[src/rtl/pv_pkg.sv]
// Shared definitions for the pixel-video read path: reader state encoding,
// pixel tag bundle and the screen geometry used as the default image stride.
package pv_pkg;

  localparam int SCREEN_W = 320;
  localparam int SCREEN_H = 240;

  // Rectangle reader control states.
  typedef enum logic [1:0] {
    ST_IDLE  = 2'd0,
    ST_RUN   = 2'd1,
    ST_DRAIN = 2'd2,
    ST_DONE  = 2'd3
  } rd_state_e;

  // Framing tags that travel alongside each pixel read.
  typedef struct packed {
    logic eof;
    logic eol;
  } pix_tag_t;

endpackage

[src/rtl/sram_rd_skid.sv]
// Two-entry synchronous FIFO that absorbs the one-cycle SRAM read latency.
// Push and pop may coincide in the same cycle, including when full; the
// occupancy is then unchanged. A push onto a full FIFO without a pop is dropped.
module sram_rd_skid #(
  parameter int WIDTH = 10
) (
  input  logic             clk,
  input  logic             reset_n,
  input  logic             push,
  input  logic [WIDTH-1:0] push_data,
  input  logic             pop,
  output logic [WIDTH-1:0] pop_data,
  output logic             full,
  output logic             empty,
  output logic [1:0]       count
);

  logic [WIDTH-1:0] mem_q [2];
  logic [WIDTH-1:0] mem_d [2];
  logic             wr_ptr_q, wr_ptr_d;
  logic             rd_ptr_q, rd_ptr_d;
  logic [1:0]       count_q, count_d;
  logic             do_push, do_pop;

  // Qualify the requests and compute next pointers, occupancy and storage.
  always_comb begin
    // NOTE: every variable gets a default first so no path can infer a latch.
    do_pop   = pop && (count_q != 2'd0);
    do_push  = push && ((count_q != 2'd2) || do_pop);
    wr_ptr_d = wr_ptr_q;
    rd_ptr_d = rd_ptr_q;
    count_d  = count_q;
    mem_d    = mem_q;

    if (do_push) begin
      mem_d[wr_ptr_q] = push_data;
      wr_ptr_d        = ~wr_ptr_q;
    end
    if (do_pop) begin
      rd_ptr_d = ~rd_ptr_q;
    end

    unique case ({do_push, do_pop})
      2'b10:   count_d = count_q + 2'd1;
      2'b01:   count_d = count_q - 2'd1;
      default: count_d = count_q;
    endcase
  end

  // Pointer and occupancy registers.
  always_ff @(posedge clk) begin
    if (!reset_n) begin
      wr_ptr_q <= 1'b0;
      rd_ptr_q <= 1'b0;
      count_q  <= 2'd0;
    end else begin
      wr_ptr_q <= wr_ptr_d;
      rd_ptr_q <= rd_ptr_d;
      count_q  <= count_d;
    end
  end

  // Entry storage.
  // NOTE: storage is deliberately not reset; an entry is only observed once
  // count_q says it was written, and the top masks the head while empty.
  always_ff @(posedge clk) begin
    mem_q <= mem_d;
  end

  assign pop_data = mem_q[rd_ptr_q];
  assign full     = (count_q == 2'd2);
  assign empty    = (count_q == 2'd0);
  assign count    = count_q;

endmodule

[src/rtl/sram_rect_reader.sv]
// Read-side master for the single-port, read-latency-1 image SRAMs. Walks a
// rectangular window of a row-major image and streams one pixel per cycle on a
// valid/ready interface. Reads are only issued when the skid FIFO is certain to
// have room for the returning data, so backpressure never loses a pixel.
module sram_rect_reader
  import pv_pkg::*;
#(
  parameter int DATA_WIDTH = 8,
  parameter int ADDR_WIDTH = 17,
  parameter int IMG_W      = SCREEN_W,
  parameter int W_BITS     = 9,
  parameter int H_BITS     = 8
) (
  input  logic                  clk,
  input  logic                  reset_n,
  input  logic                  start,
  input  logic [ADDR_WIDTH-1:0] base_addr,
  input  logic [W_BITS-1:0]     rect_w,
  input  logic [H_BITS-1:0]     rect_h,
  output logic                  busy,
  output logic                  done,
  output logic                  sram_en,
  output logic                  sram_we,
  output logic [ADDR_WIDTH-1:0] sram_addr,
  input  logic [DATA_WIDTH-1:0] sram_data,
  output logic                  pix_valid,
  output logic [DATA_WIDTH-1:0] pix_data,
  output logic                  pix_eol,
  output logic                  pix_eof,
  input  logic                  pix_ready
);

  localparam int FIFO_W = DATA_WIDTH + 2;

  rd_state_e             state_q, state_d;
  logic [W_BITS-1:0]     rect_w_q, rect_w_d;
  logic [H_BITS-1:0]     rect_h_q, rect_h_d;
  logic [W_BITS-1:0]     x_q, x_d;
  logic [H_BITS-1:0]     y_q, y_d;
  logic [ADDR_WIDTH-1:0] row_base_q, row_base_d;
  logic [ADDR_WIDTH-1:0] addr_hold_q, addr_hold_d;
  logic                  inflight_q, inflight_d;
  pix_tag_t              tag_q, tag_d;

  logic                  start_ok;
  logic                  zero_size;
  logic                  last_col;
  logic                  last_row;
  logic [ADDR_WIDTH-1:0] rd_addr;
  logic                  pop;
  logic                  can_issue;

  logic [FIFO_W-1:0]     fifo_head;
  logic                  fifo_full;
  logic                  fifo_empty;
  logic [1:0]            fifo_count;

  // Walk decode: start qualification, rectangle edges and the current address.
  always_comb begin
    start_ok  = (state_q == ST_IDLE) && start;
    zero_size = (rect_w == '0) || (rect_h == '0);
    last_col  = (x_q == rect_w_q - W_BITS'(1));
    last_row  = (y_q == rect_h_q - H_BITS'(1));
    rd_addr   = row_base_q + ADDR_WIDTH'(x_q);
  end

  assign pop = pix_valid & pix_ready;

  // A new read may issue only if, after this cycle's pop, the FIFO plus the
  // read already in flight leave at least one free slot for its data.
  assign can_issue = ({1'b0, fifo_count} + {2'b00, inflight_q}) <= (3'd1 + {2'b00, pop});

  // FSM state register.
  always_ff @(posedge clk) begin
    // NOTE: sequential state uses non-blocking assignments so every flop
    // samples pre-edge values regardless of block evaluation order.
    if (!reset_n) begin
      state_q <= ST_IDLE;
    end else begin
      state_q <= state_d;
    end
  end

  // FSM next-state logic.
  always_comb begin
    state_d = state_q;
    unique case (state_q)
      ST_IDLE: begin
        if (start_ok) begin
          state_d = zero_size ? ST_DONE : ST_RUN;
        end
      end
      ST_RUN: begin
        if (sram_en && last_col && last_row) begin
          state_d = ST_DRAIN;
        end
      end
      ST_DRAIN: begin
        // Leave as soon as the final pixel is handed off, so done follows the
        // eof handshake by exactly one cycle.
        if (!inflight_q && (fifo_empty || (pop && (fifo_count == 2'd1)))) begin
          state_d = ST_DONE;
        end
      end
      ST_DONE: begin
        state_d = ST_IDLE;
      end
      default: begin
        state_d = ST_IDLE;
      end
    endcase
  end

  // FSM outputs: status flags and the read strobe.
  always_comb begin
    busy    = (state_q == ST_RUN) || (state_q == ST_DRAIN);
    done    = (state_q == ST_DONE);
    sram_en = (state_q == ST_RUN) && can_issue;
    sram_we = 1'b0;
  end

  // Rectangle latch and x/y/row_base walk counters.
  always_comb begin
    rect_w_d   = rect_w_q;
    rect_h_d   = rect_h_q;
    x_d        = x_q;
    y_d        = y_q;
    row_base_d = row_base_q;

    if (start_ok) begin
      rect_w_d   = rect_w;
      rect_h_d   = rect_h;
      x_d        = '0;
      y_d        = '0;
      row_base_d = base_addr;
    end else if (sram_en) begin
      if (last_col) begin
        x_d        = '0;
        y_d        = y_q + H_BITS'(1);
        row_base_d = row_base_q + ADDR_WIDTH'(IMG_W);
      end else begin
        x_d = x_q + W_BITS'(1);
      end
    end
  end

  // Read pipeline: inflight flag, framing tags and the held address.
  always_comb begin
    inflight_d  = sram_en;
    tag_d.eol   = sram_en && last_col;
    tag_d.eof   = sram_en && last_col && last_row;
    addr_hold_d = sram_en ? rd_addr : addr_hold_q;
  end

  // Walk and read pipeline registers.
  always_ff @(posedge clk) begin
    if (!reset_n) begin
      rect_w_q    <= '0;
      rect_h_q    <= '0;
      x_q         <= '0;
      y_q         <= '0;
      row_base_q  <= '0;
      addr_hold_q <= '0;
      inflight_q  <= 1'b0;
      tag_q       <= '0;
    end else begin
      rect_w_q    <= rect_w_d;
      rect_h_q    <= rect_h_d;
      x_q         <= x_d;
      y_q         <= y_d;
      row_base_q  <= row_base_d;
      addr_hold_q <= addr_hold_d;
      inflight_q  <= inflight_d;
      tag_q       <= tag_d;
    end
  end

  // The address follows the walk while reading and holds its last value otherwise.
  assign sram_addr = sram_en ? rd_addr : addr_hold_q;

  sram_rd_skid #(
    .WIDTH(FIFO_W)
  ) u_skid (
    .clk      (clk),
    .reset_n  (reset_n),
    .push     (inflight_q),
    .push_data({tag_q.eof, tag_q.eol, sram_data}),
    .pop      (pop),
    .pop_data (fifo_head),
    .full     (fifo_full),
    .empty    (fifo_empty),
    .count    (fifo_count)
  );

  // Pixel port: FIFO head, masked to zero while nothing is buffered.
  always_comb begin
    pix_valid = !fifo_empty;
    {pix_eof, pix_eol, pix_data} = fifo_empty ? '0 : fifo_head;
  end

  // Data returning while the FIFO is full and nothing leaves would be lost.
  always_ff @(posedge clk) begin
    if (reset_n) begin
      assert (!(inflight_q && fifo_full && !pop));
    end
  end

endmodule

[config.mk]
export PLATFORM = ihp-sg13g2
export DESIGN_NAME = sram_rect_reader
export DESIGN_NICKNAME = d
export VERILOG_FILES = /design/src/rtl/pv_pkg.sv /design/src/rtl/sram_rd_skid.sv /design/src/rtl/sram_rect_reader.sv
export SDC_FILE = /design/constraint.sdc
export NUM_CORES = 1
export LEC_CHECK = 0
export BUFFER_PORTS_ARGS = -buffer_cell sg13g2_buf_4
export CAP_MARGIN = 20
export CORE_MARGIN = 22
export CORE_UTILIZATION = 25
export CTS_CLUSTER_DIAMETER = 60
export CTS_CLUSTER_SIZE = 5
export DETAILED_ROUTE_END_ITERATION = 16
export PLACE_DENSITY = 0.48
export RECOVER_POWER = 100
export SLEW_MARGIN = 20
export SYNTH_ARGS = -nofsm -noshare
export SYNTH_HDL_FRONTEND = slang
export SYNTH_SLANG_ARGS = --single-unit
[constraint.sdc]
create_clock -name clk -period 1.9 [get_ports clk]
set_input_delay 0.38 -clock clk [delete_from_list [all_inputs] [get_ports clk]]
set_output_delay 0.38 -clock clk [all_outputs]
set_load 0.01 [all_outputs]
* Yosys cells after proc, flatten, opt, wreduce, memory -nomap -nowiden
Cells that the tools add are included.
** Storage, ports and cells
- Register bits :: 97
- Input port bits :: 46
- Output and inout port bits :: 32
- Word-level logic and storage cells :: 92
** Operators by class
- Add/sub/neg operators :: 10
- $lt $le $gt $ge :: 4
- Equality and inequality tests :: 12
- Mux-type cells :: 18
- Bitwise logic cells :: 6
- Reduce and logical (&&, ||, !) cells :: 27
** Operators with widths (count)
- $mux W17 :: 4
- $mux W10 :: 5
- $bwmux W20 :: 1
- $add A17 B9 Y17 :: 1
- $add A17 B9 Y17 const B :: 1
- $demux W10 S1 :: 1
- $add A9 B1 Y9 const B :: 1
- $eq A9 B9 Y1 :: 1
- $logic_and A1 B1 Y1 :: 9
- $logic_not A9 Y1 :: 1
- $mux W9 :: 1
- $sub A9 B1 Y9 const B :: 1
- $add A8 B1 Y8 const B :: 1
- $eq A8 B8 Y1 :: 1
- $logic_not A8 Y1 :: 1
- $mux W2 :: 4
- $ne A2 B2 Y1 const B :: 4
- $pmux W2 S4 :: 1
- $reduce_bool A2 Y1 :: 4
- $sub A8 B1 Y8 const B :: 1
- $eq A2 B1 Y1 const B :: 3
- $eq A2 B2 Y1 const B :: 3
- $ge A2 B2 Y1 const B :: 2
- $logic_not A2 Y1 :: 2
- 15 further kinds :: 23

* Logic depth before layout (Yosys ltp)
Gate-level depths: netlist of run 1.
- Depth after elaboration :: 10
- Mapped depth :: 10
- Mapped depth without buffers :: 8

* By module
From an unflattened synthesis of run 1, not the netlist that was laid out.
** Second synthesis, totals
- Cell total of the unflattened synthesis :: 773
- Area total of the unflattened synthesis :: 11649.9 µm²
** Modules (own cells, without submodules)
- sram_rect_reader :: times used 1, cells each 688, area each 9606.9 µm², sequential area each 3576.2 µm²
- sram_rd_skid :: times used 1, cells each 85, area each 2043.0 µm², sequential area each 1175.7 µm²

* Least setup slack after synthesis of run 1
No wires, ideal clock.
- Path kind :: input to output
- Start point :: in pix_ready
- End point :: out sram_addr[10]
- Arrival :: 1.287 ns
- Required time :: 1.520 ns
- Setup slack :: 0.233 ns
- Stages on the path :: 9
- Path buffers :: 3
- Cell sequence :: nand2b_2 -> a21o_1 -> a21o_1 -> buf_4 -> inv_1 -> buf_1 -> buf_1 -> nor2_1 -> a21oi_1
** On the way
- Cells in the longest elaborated chain, start to end :: 5
** RTL lines
- from (decl) :: line sram_rect_reader.sv:30 : input logic pix_ready
- $and A1 B1 Y1 :: line sram_rect_reader.sv:67 : assign pop = pix_valid & pix_ready;
- $add A1 B1 Y2 :: line sram_rect_reader.sv:71 : assign can_issue = ({1'b0, fifo_count} + {2'b00, inflight_q}) <= (3'd1 + {2'b00, pop});
- $le A3 B2 Y1 :: line sram_rect_reader.sv:71
- $logic_and A1 B1 Y1 :: line sram_rect_reader.sv:118 : sram_en = (state_q == ST_RUN) && can_issue;
- $mux W17 :: line sram_rect_reader.sv:179 : assign sram_addr = sram_en ? rd_addr : addr_hold_q;
- to (decl) :: line sram_rect_reader.sv:24 : output logic [ADDR_WIDTH-1:0] sram_addr,
Every way passes these cells.

* Worst setup path after layout of run 1
- Start point :: reg row_base_q[5]
- End point :: out sram_addr[10]
** On the way
- Cells in the longest elaborated chain, start to end :: 2
** RTL lines
- from (decl) :: line sram_rect_reader.sv:40 : logic [ADDR_WIDTH-1:0] row_base_q, row_base_d;
- from (signal assigned) :: line sram_rect_reader.sv:171 : row_base_q <= row_base_d;
- $add A17 B9 Y17 :: line sram_rect_reader.sv:64 : rd_addr = row_base_q + ADDR_WIDTH'(x_q);
- $mux W17 :: line sram_rect_reader.sv:179
Every way passes these cells.

==> flow_summary_export.csv, run 1 <==
group,metric,value,unit
cells_and_area,antenna_cells,0,
cells_and_area,final_net_count,997,
grt,grt_use_metal3,8.32,%
timing,drv_fanout,1,
cts,cts_root_buf,"buf_8",
detailed_routing,viasPerCell,5.35,
timing,maxSlewHeadroom,84.4,%
synth,synth-seq-area-share,45.2,%
synth,ys_seq_elements,97,
critical_path,critPathSlowestCell,"a221oi_1",
floorplan,ios,78,
timing,period_minus_slack,2.12,ns
cells_and_area,n_fill_cell,2805,
synth,synth.largest_area_cell,"dfrbpq_1",
synth,synth-xor-area-share,7.18,%
cells_and_area,final_common_cell,"buf_1",
cells_and_area,final_cell_mix,"buf_1 (119), tiehi (97), dfrbpq_1 (86)",
detailed_routing,avgRoutedWirePerCell,23.4,microns
synth,synth-simple-area-share,26.4,%
detailed_routing,finalWirelength,22600,microns
synth,syn_inst,680,
synth,synth_mux_area_share,5.53,%
cts,cts_max_level,4,
timing,skew,0.00641,ns
detailed_routing,metal3_length,10600,microns
critical_path,max_stage_delay,0.22,ns
floorplan,start_util,25.2,%
timing,period_share,112,%
synth,ys_types,34,
grt,antenna_found_initial,0,
cts,clk_pin_slew,0.03,ns
placed_design,port_buffers,76,
grt,top_usage_layer,"Metal2",
grt,grt-ovfl-total,0,
pwr,leakage,1800,nW
cells_and_area,final_cells,964,
synth,synth_comb_area_leader,"simple AND/OR/NAND/NOR gates",
detailed_routing,wl_metal4,328,microns
critical_path,crit_path_start_kind,"flip-flop",
cts,cts_sinks,97,
synth,ys_warn_count,1,
synth,synth_compound_area_share,9.84,%
synth,syn_area,10500,sq um
cells_and_area,drive_gt1_share,15.1,%
critical_path,critical_path_required,1.52,ns
timing,drv_slew,0,
synth,syn_avg_cell_area,15.4,sq um
detailed_routing,first_pass_iters,4,
critical_path,path_class,"reg2out",
cts,clock_latency,0.30,ns
grt,grtUsagemetal4,0,%
run,max_cap_viol_count,0,
timing,fmax,0.472,GHz
critical_path,crit_fanout,5,
timing,setup_ws,-0.221,ns
grt,grt_pass1_wl,34200,microns
synth,synth_top_area_share,45.2,%
pwr,vdd_drop_max,0.00734,V
cts,clock_path_buffers,2,
timing,rsz0062_at_grt,"yes",
cells_and_area,synthToLayoutAreaGrowth,31.8,%
cts,cts_tree,"built",
critical_path,cp.arrival,1.74,ns
detailed_routing,drcViolationCount,0,
floorplan,dieHeight,249,microns
placed_design,gp_congestion,0.497,
detailed_routing,vias,5158,
grt,grt_max_degree,17,
floorplan,n_tap_cell,0,
floorplan,rows,54,
timing,setup_tns,-1.51,ns
timing,finalHoldViolations,0,
critical_path,cp-end-kind,"output port",
timing,setup_viol,11,
timing,tightest_slew,0.391,ns
placed_design,place_inst,872,
floorplan,coreArea,41700,sq um
grt,grt_use_total,4.89,%
synth,ys_top_cells_by_area,"dfrbpq_1 (45%), xnor2_1 (5.7%), a21oi_1 (5.5%), mux2_1 (5.5%), nand2_1 (5.5%)",
cts,hold_buffers,0,
detailed_routing,drt_iter0_drc,147,
cts,cts_buffers,17,
detailed_routing,metal2Wirelength,11700,microns
status,violations,"max-fanout violations, negative setup slack",
pwr,powerDensity,446,nW/um^2
min_path,min_path_type,"in2reg",
grt,grt_use_metal2,11.6,%
placed_design,hpwl,17400,microns
critical_path,crit_chain,"or2_1 > nand4_1 > nand4_1 > a221oi_1 > buf_2 > buf_1 > nor3_2 > xnor2_1 > buf_2 > a21oi_2 > buf_8",
grt,grt_pass1_vias,5216,
floorplan,die_x,249,microns
status,outcome,"finished with violations",
detailed_routing,ant_nets,0,
timing,whs,0.251,ns
floorplan,die_area,62000,sq um
## cell type report
type,instances,area (sq um),area share (%)
Clock buffer,17,749,5.41
Multi-Input combinational cell,504,5260,38.0
Clock inverter,15,81.6,0.590
Inverter,18,98.0,0.708
Tie cell,98,711,5.14
Sequential cell,97,4770,34.5
Timing Repair Buffer,215,2170,15.7
## layer usage
layer | share of wire [%] | vias to the layer above
Metal1 | - | 2855
Metal5 | 0 | -
Metal4 | 1.5 | 0
Metal3 | 47 | 67
Metal2 | 52 | 2236
## power breakdown
group / total, W / switching, W / internal [W]
Combinational: 0.000944 / 0.000463 / 0.000481
Clock: 0.00196 / 0.000672 / 0.00128
Sequential: 0.00327 / 0.000122 / 0.00315
## Yosys cell counts, drive strengths merged
cell and number:
a22oi 6, and2 21, nand3b 4, and3 5, inv 18, a221oi 1, tielo 1, nor4 9
buf 59, a21o 3, tiehi 1, or4 11, or3 5, or2 7, nand3 36, xor2 11
nor2 52, o21ai 37, nor2b 7, and4 3, nor3 18, nand2b 23, dfrbpq 97, nand4 27
mux2 32, a21oi 64, xnor2 41, nand2 81
## sequential cells by signal, indices dropped and copies added, names as in the netlist, 2 cells and up
register and count:
x_q 9, u_skid.mem_q 20, tag_q 2, rect_h_q 8, y_q 8, rect_w_q 9, addr_hold_q 17, state_q 2
row_base_q 17, u_skid.count 2
## path summary, 6_finish.rpt
path / start / endpoint / slack (ns) / cells after the start
setup / recovery: row_base_q[5] / sram_addr[10] / -0.22 / 11
hold / removal: rect_h[5] / rect_h_q[5] / 0.25 / 3
setup reg to reg: row_base_q[5] / addr_hold_q[12] / -0.15 / 19
hold reg to reg: rect_h_q[7] / rect_h_q[7] / 0.31 / 2
## cell families (layout without fill, tap and decap cells)
group	count (synthesis)	after routing
AO/OA/AOI/OAI	111	111
multiplexers	32	32
buffers and inverters	77	265
XOR/XNOR	52	52
AND/OR/NAND/NOR	309	309
flip-flops	97	97
other	2	98
## worst max-delay path: cells and delay by family, from the launching register on
kind	cells	cell delay, ns
XOR/XNOR	1	0.11
flip-flops	1	0.20
buffers and inverters	4	0.45
AO/OA/AOI/OAI	2	0.30
AND/OR/NAND/NOR	4	0.38
## per-stage QoR
stage          cell area, sq um  total power (W)  util (%)  worst slack [ns]
3_5_place_dp              12400          0.00417      29.8            0.0247
5_1_grt                   13800          0.00645      33.2            -0.372
2_1_floorplan             11200          0.00382         -             0.233
4_1_cts                   13700          0.00623      32.7            -0.183
3_3_place_gp              12400          0.00417      29.8           0.00963
6_report                  13800          0.00617      33.2            -0.221
## repair_timing
item,4_1_cts,5_1_grt
endpoints found under the hold margin,0,0
setup endpoints to repair,15,19
setup buffers,47,27
gates resized for setup,20,27
pin swaps,28,28
Note: power is estimated with default switching activity, not from simulation.
==> run 2, diff against run 1 <==
--- a/config.mk
+++ b/config.mk
@@ -18,3 +18,4 @@
 export SYNTH_ARGS = -nofsm -noshare
 export SYNTH_HDL_FRONTEND = slang
 export SYNTH_SLANG_ARGS = --single-unit
+export TNS_END_PERCENT = 5
==> flow_summary_export.csv, run 2 (synthesis results as in run 1) <==
group,metric,value,unit
status,outcome,"finished with violations",
status,violations,"max-fanout violations, negative setup slack",
critical_path,crit_fanout,8,
cts,cts_root_buf,"buf_8",
floorplan,ios,78,
detailed_routing,first_pass_iters,4,
grt,grt_max_degree,17,
critical_path,cp-end-kind,"output port",
critical_path,endpoint,"sram_addr[10]",
placed_design,port_buffers,76,
detailed_routing,viasPerCell,5.37,
timing,drv_fanout,1,
floorplan,die_area,62000,sq um
cells_and_area,synthToLayoutAreaGrowth,30.0,%
grt,grt_pass1_vias,5185,
cells_and_area,reg_top3,"u_skid.mem_q (20), addr_hold_q (17), row_base_q (17)",
timing,period_minus_slack,2.14,ns
timing,period_share,113,%
floorplan,start_util,25.2,%
pwr,powerDensity,451,nW/um^2
timing,drv_slew,0,
pwr,vdd_drop_max,0.00735,V
cts,cts_sinks,97,
grt,grt_use_total,4.86,%
detailed_routing,metal2Wirelength,11500,microns
placed_design,placed_cell_area,12400,sq um
floorplan,rows,54,
cells_and_area,final_cell_mix,"buf_1 (107), tiehi (97), dfrbpq_1 (87)",
detailed_routing,drt_iter0_drc,147,
timing,fmax,0.467,GHz
cts,cts_tree,"built",
min_path,min_path_type,"in2reg",
detailed_routing,vias,5092,
critical_path,r2r_cells,20,
pwr,switching_power,0.00125,W
cts,clock_latency,0.30,ns
cells_and_area,antenna_cells,0,
critical_path,crit_path_start_kind,"flip-flop",
timing,setup_ws,-0.241,ns
floorplan,n_tap_cell,0,
critical_path,max_stage_delay,0.20,ns
detailed_routing,finalWirelength,22300,microns
pwr,leakage,1810,nW
run,max_cap_viol_count,0,
floorplan,coreArea,41700,sq um
cts,cts_max_level,4,
grt,antenna_found_initial,0,
critical_path,critical_path_required,1.52,ns
cts,clock_path_buffers,2,
cells_and_area,final_common_cell,"buf_1",
detailed_routing,drcViolationCount,0,
pwr,internal-power,0.00491,W
cts,clk_pin_slew,0.03,ns
timing,finalHoldViolations,0,
timing,skew,0.00709,ns
critical_path,path_class,"reg2out",
critical_path,timing.rr.end,"addr_hold_q[15]",
grt,grt-ovfl-total,0,
floorplan,dieHeight,249,microns
critical_path,cp_common_cell,"buf_2",
grt,grt_pass1_wl,33900,microns
timing,rsz0062_at_grt,"yes",
critical_path,rrSetupSlack,-0.17,ns
cells_and_area,final_net_count,981,
critical_path,critPathSlowestCell,"dfrbpq_2",
timing,maxSlewHeadroom,84.8,%
pwr,power.share.switching,20.3,%
cells_and_area,drive_gt1_share,14.2,%
cells_and_area,largest_reg_flops,20,
placed_design,hpwl,17400,microns
cells_and_area,top_register,"u_skid.mem_q",
detailed_routing,avgRoutedWirePerCell,23.5,microns
critical_path,crit_chain,"buf_2 > or2_1 > nand4_1 > a21oi_2 > a221oi_1 > buf_2 > buf_1 > nor3_2 > xnor2_1 > buf_2 > a21oi_2 > buf_8",
detailed_routing,ant_nets,0,
cells_and_area,fin_area,13700,sq um
cells_and_area,final_util,32.7,%
critical_path,startpoint,"x_q[6]",
critical_path,cp.arrival,1.76,ns
cells_and_area,n_fill_cell,2802,
placed_design,gp_congestion,0.497,
timing,setup_viol,15,
pwr,p_seq_share,53.2,%
detailed_routing,wl_metal4,270,microns
pwr,p_clk_share,31.8,%
pwr,total_power,0.00615,W
timing,tightest_slew,0.380,ns
pwr,pwr-share-comb,15.1,%
cts,cts_buffers,17,
critical_path,reg2reg_from,"row_base_q[5]",
detailed_routing,metal3_length,10500,microns
placed_design,dpl_worst_slack,0.0247,ns
floorplan,die_x,249,microns
-- run 2: cell types whose count changed in the layout (fill, tap and decap cells not counted), sizes merged --
cell and delta:
buf -16
-- run 2: per-layer routing --
metal	track usage [%]	vias to the layer above	share of wire (%)
Metal3	8.33	55	47
Metal2	11.4	2216	52
Metal4	0	0	1.2
Metal5	0	-	0
Metal1	-	2821	-
-- run 2: metrics by stage --
step                instances  TNS [ns]  hold slack, ns
floorplan                 776         0           0.286
global placement          872         0           0.303
detailed placement        872         0           0.303
CTS                       939     -1.85           0.220
global route              948     -5.28           0.216
finish                    948     -1.95           0.249
-- run 2: critical path, delay by kind of cell, from the launching register on --
kind | cells | cell delay (ns)
xor+xnor | 1 | 0.12
compound gates | 3 | 0.26
buf+inv | 5 | 0.52
simple gates | 3 | 0.35
flops | 1 | 0.20
-- run 2: worst min path at each step --
| stage | startpoint | endpoint | cells past startpoint |
|---|---|---|---|
| finish | base_addr[3] | row_base_q[3] | 3 |
| global route | base_addr[3] | row_base_q[3] | 3 |
| CTS | base_addr[3] | row_base_q[3] | 3 |
| detailed placement | rect_h_q[7] | rect_h_q[7] | 2 |
| global placement | rect_h_q[7] | rect_h_q[7] | 2 |
| floorplan | rect_h_q[7] | rect_h_q[7] | 2 |
-- run 2: power groups by stage --
stage / clock network (W) / registers, W / logic [W]
4_1_cts: 0.00202 / 0.00327 / 0.000927
2_1_floorplan: 0 / 0.00324 / 0.000578
6_report: 0.00196 / 0.00327 / 0.000927
3_5_place_dp: 0 / 0.00330 / 0.000877
5_1_grt: 0.00209 / 0.00330 / 0.00104
3_3_place_gp: 0 / 0.00330 / 0.000877
-- run 2: what timing repair did --
action,CTS,global route
setup buffers,35,10
endpoints found under the setup margin,15,18
resized for setup,20,14
hold buffers,0,0
pin swaps,21,16
-- run 2: area by class of cell --
type	instances	area (sq um)	area share, %
Multi-Input combinational cell	504	5210	38.2
Sequential cell	97	4770	34.9
Timing Repair Buffer	199	2030	14.9
Clock buffer	17	749	5.49
Tie cell	98	711	5.21
Inverter	18	99.8	0.731
Clock inverter	15	81.6	0.598
==> run 3, diff against run 2 <==
--- a/config.mk
+++ b/config.mk
@@ -5,6 +5,7 @@
 export SDC_FILE = /design/constraint.sdc
 export NUM_CORES = 1
 export LEC_CHECK = 0
+export ABC_AREA = 1
 export BUFFER_PORTS_ARGS = -buffer_cell sg13g2_buf_4
 export CAP_MARGIN = 20
 export CORE_MARGIN = 22
==> flow_summary_export.csv, run 3 <==
group,metric,value,unit
placed_design,place_inst,889,
cells_and_area,final_common_cell,"inv_1",
detailed_routing,viasPerCell,5.00,
placed_design,hpwl,16100,microns
timing,maxSlewHeadroom,88.4,%
cells_and_area,reg_top3,"u_skid.mem_q (20), addr_hold_q (17), row_base_q (17)",
synth,ys_top_cells_by_area,"dfrbpq_1 (49%), o21ai_1 (6.4%), nand2_1 (6.2%), a21oi_1 (5.8%), inv_1 (4.9%)",
timing,skew,0.00585,ns
floorplan,die_x,241,microns
critical_path,cp_common_cell,"nand3_1",
timing,finalHoldViolations,0,
critical_path,critPathSlowestCell,"dfrbpq_2",
cells_and_area,synthToLayoutAreaGrowth,32.6,%
detailed_routing,avgRoutedWirePerCell,21.3,microns
placed_design,port_buffers,76,
pwr,leakage,1620,nW
timing,whs,0.249,ns
critical_path,crit_chain,"nand2_2 > o21ai_1 > nand2_1 > nand2_2 > nand2_2 > nand3_1 > nand3_1 > nand2_1 > nand3_1 > nand2_2 > nand3_1 > buf_2 > o21ai_1 > nand3_1 > nand2_1 > buf_4",
cts,clk_pin_slew,0.03,ns
status,outcome,"finished with violations",
critical_path,cp_top_family,"simple AND/OR/NAND/NOR gates",
synth,synth.largest_area_cell,"dfrbpq_1",
synth,synth_top_cells_by_count,"dfrbpq_1 (97), inv_1 (88), nand2_1 (83), o21ai_1 (69)",
pwr,vdd_drop_max,0.00697,V
synth,syn_inst,669,
synth,ys_seq_elements,97,
grt,grt_max_degree,17,
placed_design,dpl_worst_slack,-0.0241,ns
cells_and_area,n_fill_cell,2544,
grt,grt-ovfl-total,0,
grt,grt_use_metal3,7.82,%
floorplan,rows,51,
detailed_routing,drcViolationCount,0,
status,violations,"max-fanout violations, negative setup slack",
cells_and_area,drive_gt1_share,13.2,%
cts,cts_max_level,4,
timing,rsz0062_at_grt,"yes",
cts,cts_sinks,97,
detailed_routing,drt_iter0_drc,173,
cells_and_area,final_net_count,967,
grt,grt_use_metal2,11.5,%
cells_and_area,final_cells,934,
timing,drv_fanout,1,
grt,grt_pass1_vias,5023,
cts,cts_tree,"built",
grt,top_usage_layer,"Metal2",
critical_path,critical_path_required,1.52,ns
grt,antenna_found_initial,0,
cts,clock_path_buffers,2,
critical_path,crit_fanout,3,
floorplan,die_area,58200,sq um
synth,ys_types,30,
synth,syn_area,9720,sq um
critical_path,crit_path_start_kind,"flip-flop",
run,max_cap_viol_count,0,
cells_and_area,fin_area,12900,sq um
critical_path,cp-end-kind,"output port",
cells_and_area,final_cell_mix,"inv_1 (101), tiehi (97), dfrbpq_1 (94)",
pwr,powerDensity,481,nW/um^2
cells_and_area,largest_reg_flops,20,
cts,hold_buffers,0,
critical_path,max_stage_delay,0.19,ns
timing,fmax,0.452,GHz
detailed_routing,ant_nets,0,
placed_design,placed_cell_area,11900,sq um
synth,synth_top_area_share,48.9,%
timing,setup_ws,-0.312,ns
cts,clock_latency,0.30,ns
floorplan,ios,78,
synth,ys_warn_count,1,
critical_path,path_buf_inv,2,
placed_design,gp_congestion,0.503,
floorplan,n_tap_cell,0,
synth,yosys_most_used_dff,"dfrbpq_1",
min_path,min_path_type,"in2reg",
critical_path,cp.arrival,1.83,ns
synth,synth-seq-area-share,48.9,%
critical_path,path_class,"reg2out",
cts,cts_buffers,17,
synth,syn_avg_cell_area,14.5,sq um
grt,grt_pass1_wl,31700,microns
timing,drv_slew,0,
floorplan,coreArea,37900,sq um
grt,grt_use_total,4.74,%
floorplan,dieHeight,241,microns
grt,grtUsagemetal4,0,%
detailed_routing,vias,4671,
cells_and_area,top_register,"u_skid.mem_q",
cts,cts_root_buf,"buf_8",
synth,synth_most_common_cell,"dfrbpq_1",
detailed_routing,finalWirelength,19900,microns
timing,setup_viol,14,
floorplan,start_util,25.6,%
timing,tightest_slew,0.290,ns
detailed_routing,first_pass_iters,4,
timing,period_share,116,%
cells_and_area,antenna_cells,0,
timing,period_minus_slack,2.21,ns
==> run 3: repair_timing <==
item,4_1_cts,5_1_grt
gates resized for setup,8,20
setup buffers,12,2
pin swaps,2,7
setup endpoints to repair,12,45
==> run 3: cell families (layout without fill, tap and decap cells) <==
kind of cell / count (synthesis) / after routing / share of synthesized area (%)
and+or+nand+nor: 257 / 257 / 21.9
AOI/OAI and AO/OA: 146 / 146 / 14.0
buffers and inverters: 117 / 286 / 7.11
DFF: 97 / 97 / 48.9
xor gates and xnor gates: 37 / 37 / 5.52
muxes: 13 / 13 / 2.43
other: 2 / 98 / 0.149
==> run 3: final cells by class <==
cell class / count / area [sq um] / area share, %
Timing Repair Buffer: 165 / 1790 / 13.9
Sequential cell: 97 / 4760 / 36.9
Multi-Input combinational cell: 453 / 4310 / 33.4
Tie cell: 98 / 711 / 5.52
Clock inverter: 15 / 81.6 / 0.633
Clock buffer: 17 / 749 / 5.81
Inverter: 89 / 494 / 3.83
==> run 3: report_power, final <==
part	internal (W)	total (W)	switching [W]
registers	0.00319	0.00329	0.000101
clock network	0.00128	0.00195	0.000666
logic	0.000455	0.000957	0.000502
total	0.00492	0.00620	0.00127
==> run 3: worst reg2reg max path, stage by stage (launching register included) <==
cell and delay, ns:
dfrbpq_2 0.19, nand2_2 0.05, o21ai_1 0.12, nand2_1 0.10, nand2_2 0.05, nand2_2 0.05, nand3_1 0.05, nand3_1 0.08
nand2_1 0.06, nand3_1 0.10, nand2_2 0.07, nand3_1 0.11, buf_2 0.12, nor2_2 0.05, nor3_1 0.05, nor2b_1 0.08
buf_1 0.08, buf_2 0.07, buf_2 0.06, buf_1 0.06, buf_1 0.06, buf_1 0.06, buf_1 0.07, buf_1 0.08
buf_1 0.07, buf_1 0.06, nor2_1 0.03
==> run 3: final timing paths <==
check                    end          start  slack (ns)  cells after the start
max            sram_addr[13]  row_base_q[0]       -0.31                     16
min          u_skid.mem_q[3]   sram_data[3]        0.25                      3
min reg2reg  u_skid.mem_q[9]       tag_q[1]        0.29                      2
max reg2reg  addr_hold_q[12]  row_base_q[0]       -0.24                     26
==> run 3: per-stage QoR <==
| step | power (W) | util (%) | setup TNS [ns] |
|---|---|---|---|
| 6_report | 0.00620 | 34.0 | -2.58 |
| 5_1_grt | 0.00650 | 34.0 | -8.28 |
| 4_1_cts | 0.00627 | 33.9 | -2.83 |
| 3_5_place_dp | 0.00426 | 31.4 | -0.0452 |
| 3_3_place_gp | 0.00426 | 31.4 | -0.0185 |
| 2_1_floorplan | 0.00388 | - | 0 |
==> run 3: metal layers <==
layer	routed length, microns	vias to the layer above
Metal1	-	2684
Metal2	11000	1964
Metal3	8730	23
Metal4	140	0
Metal5	0	-
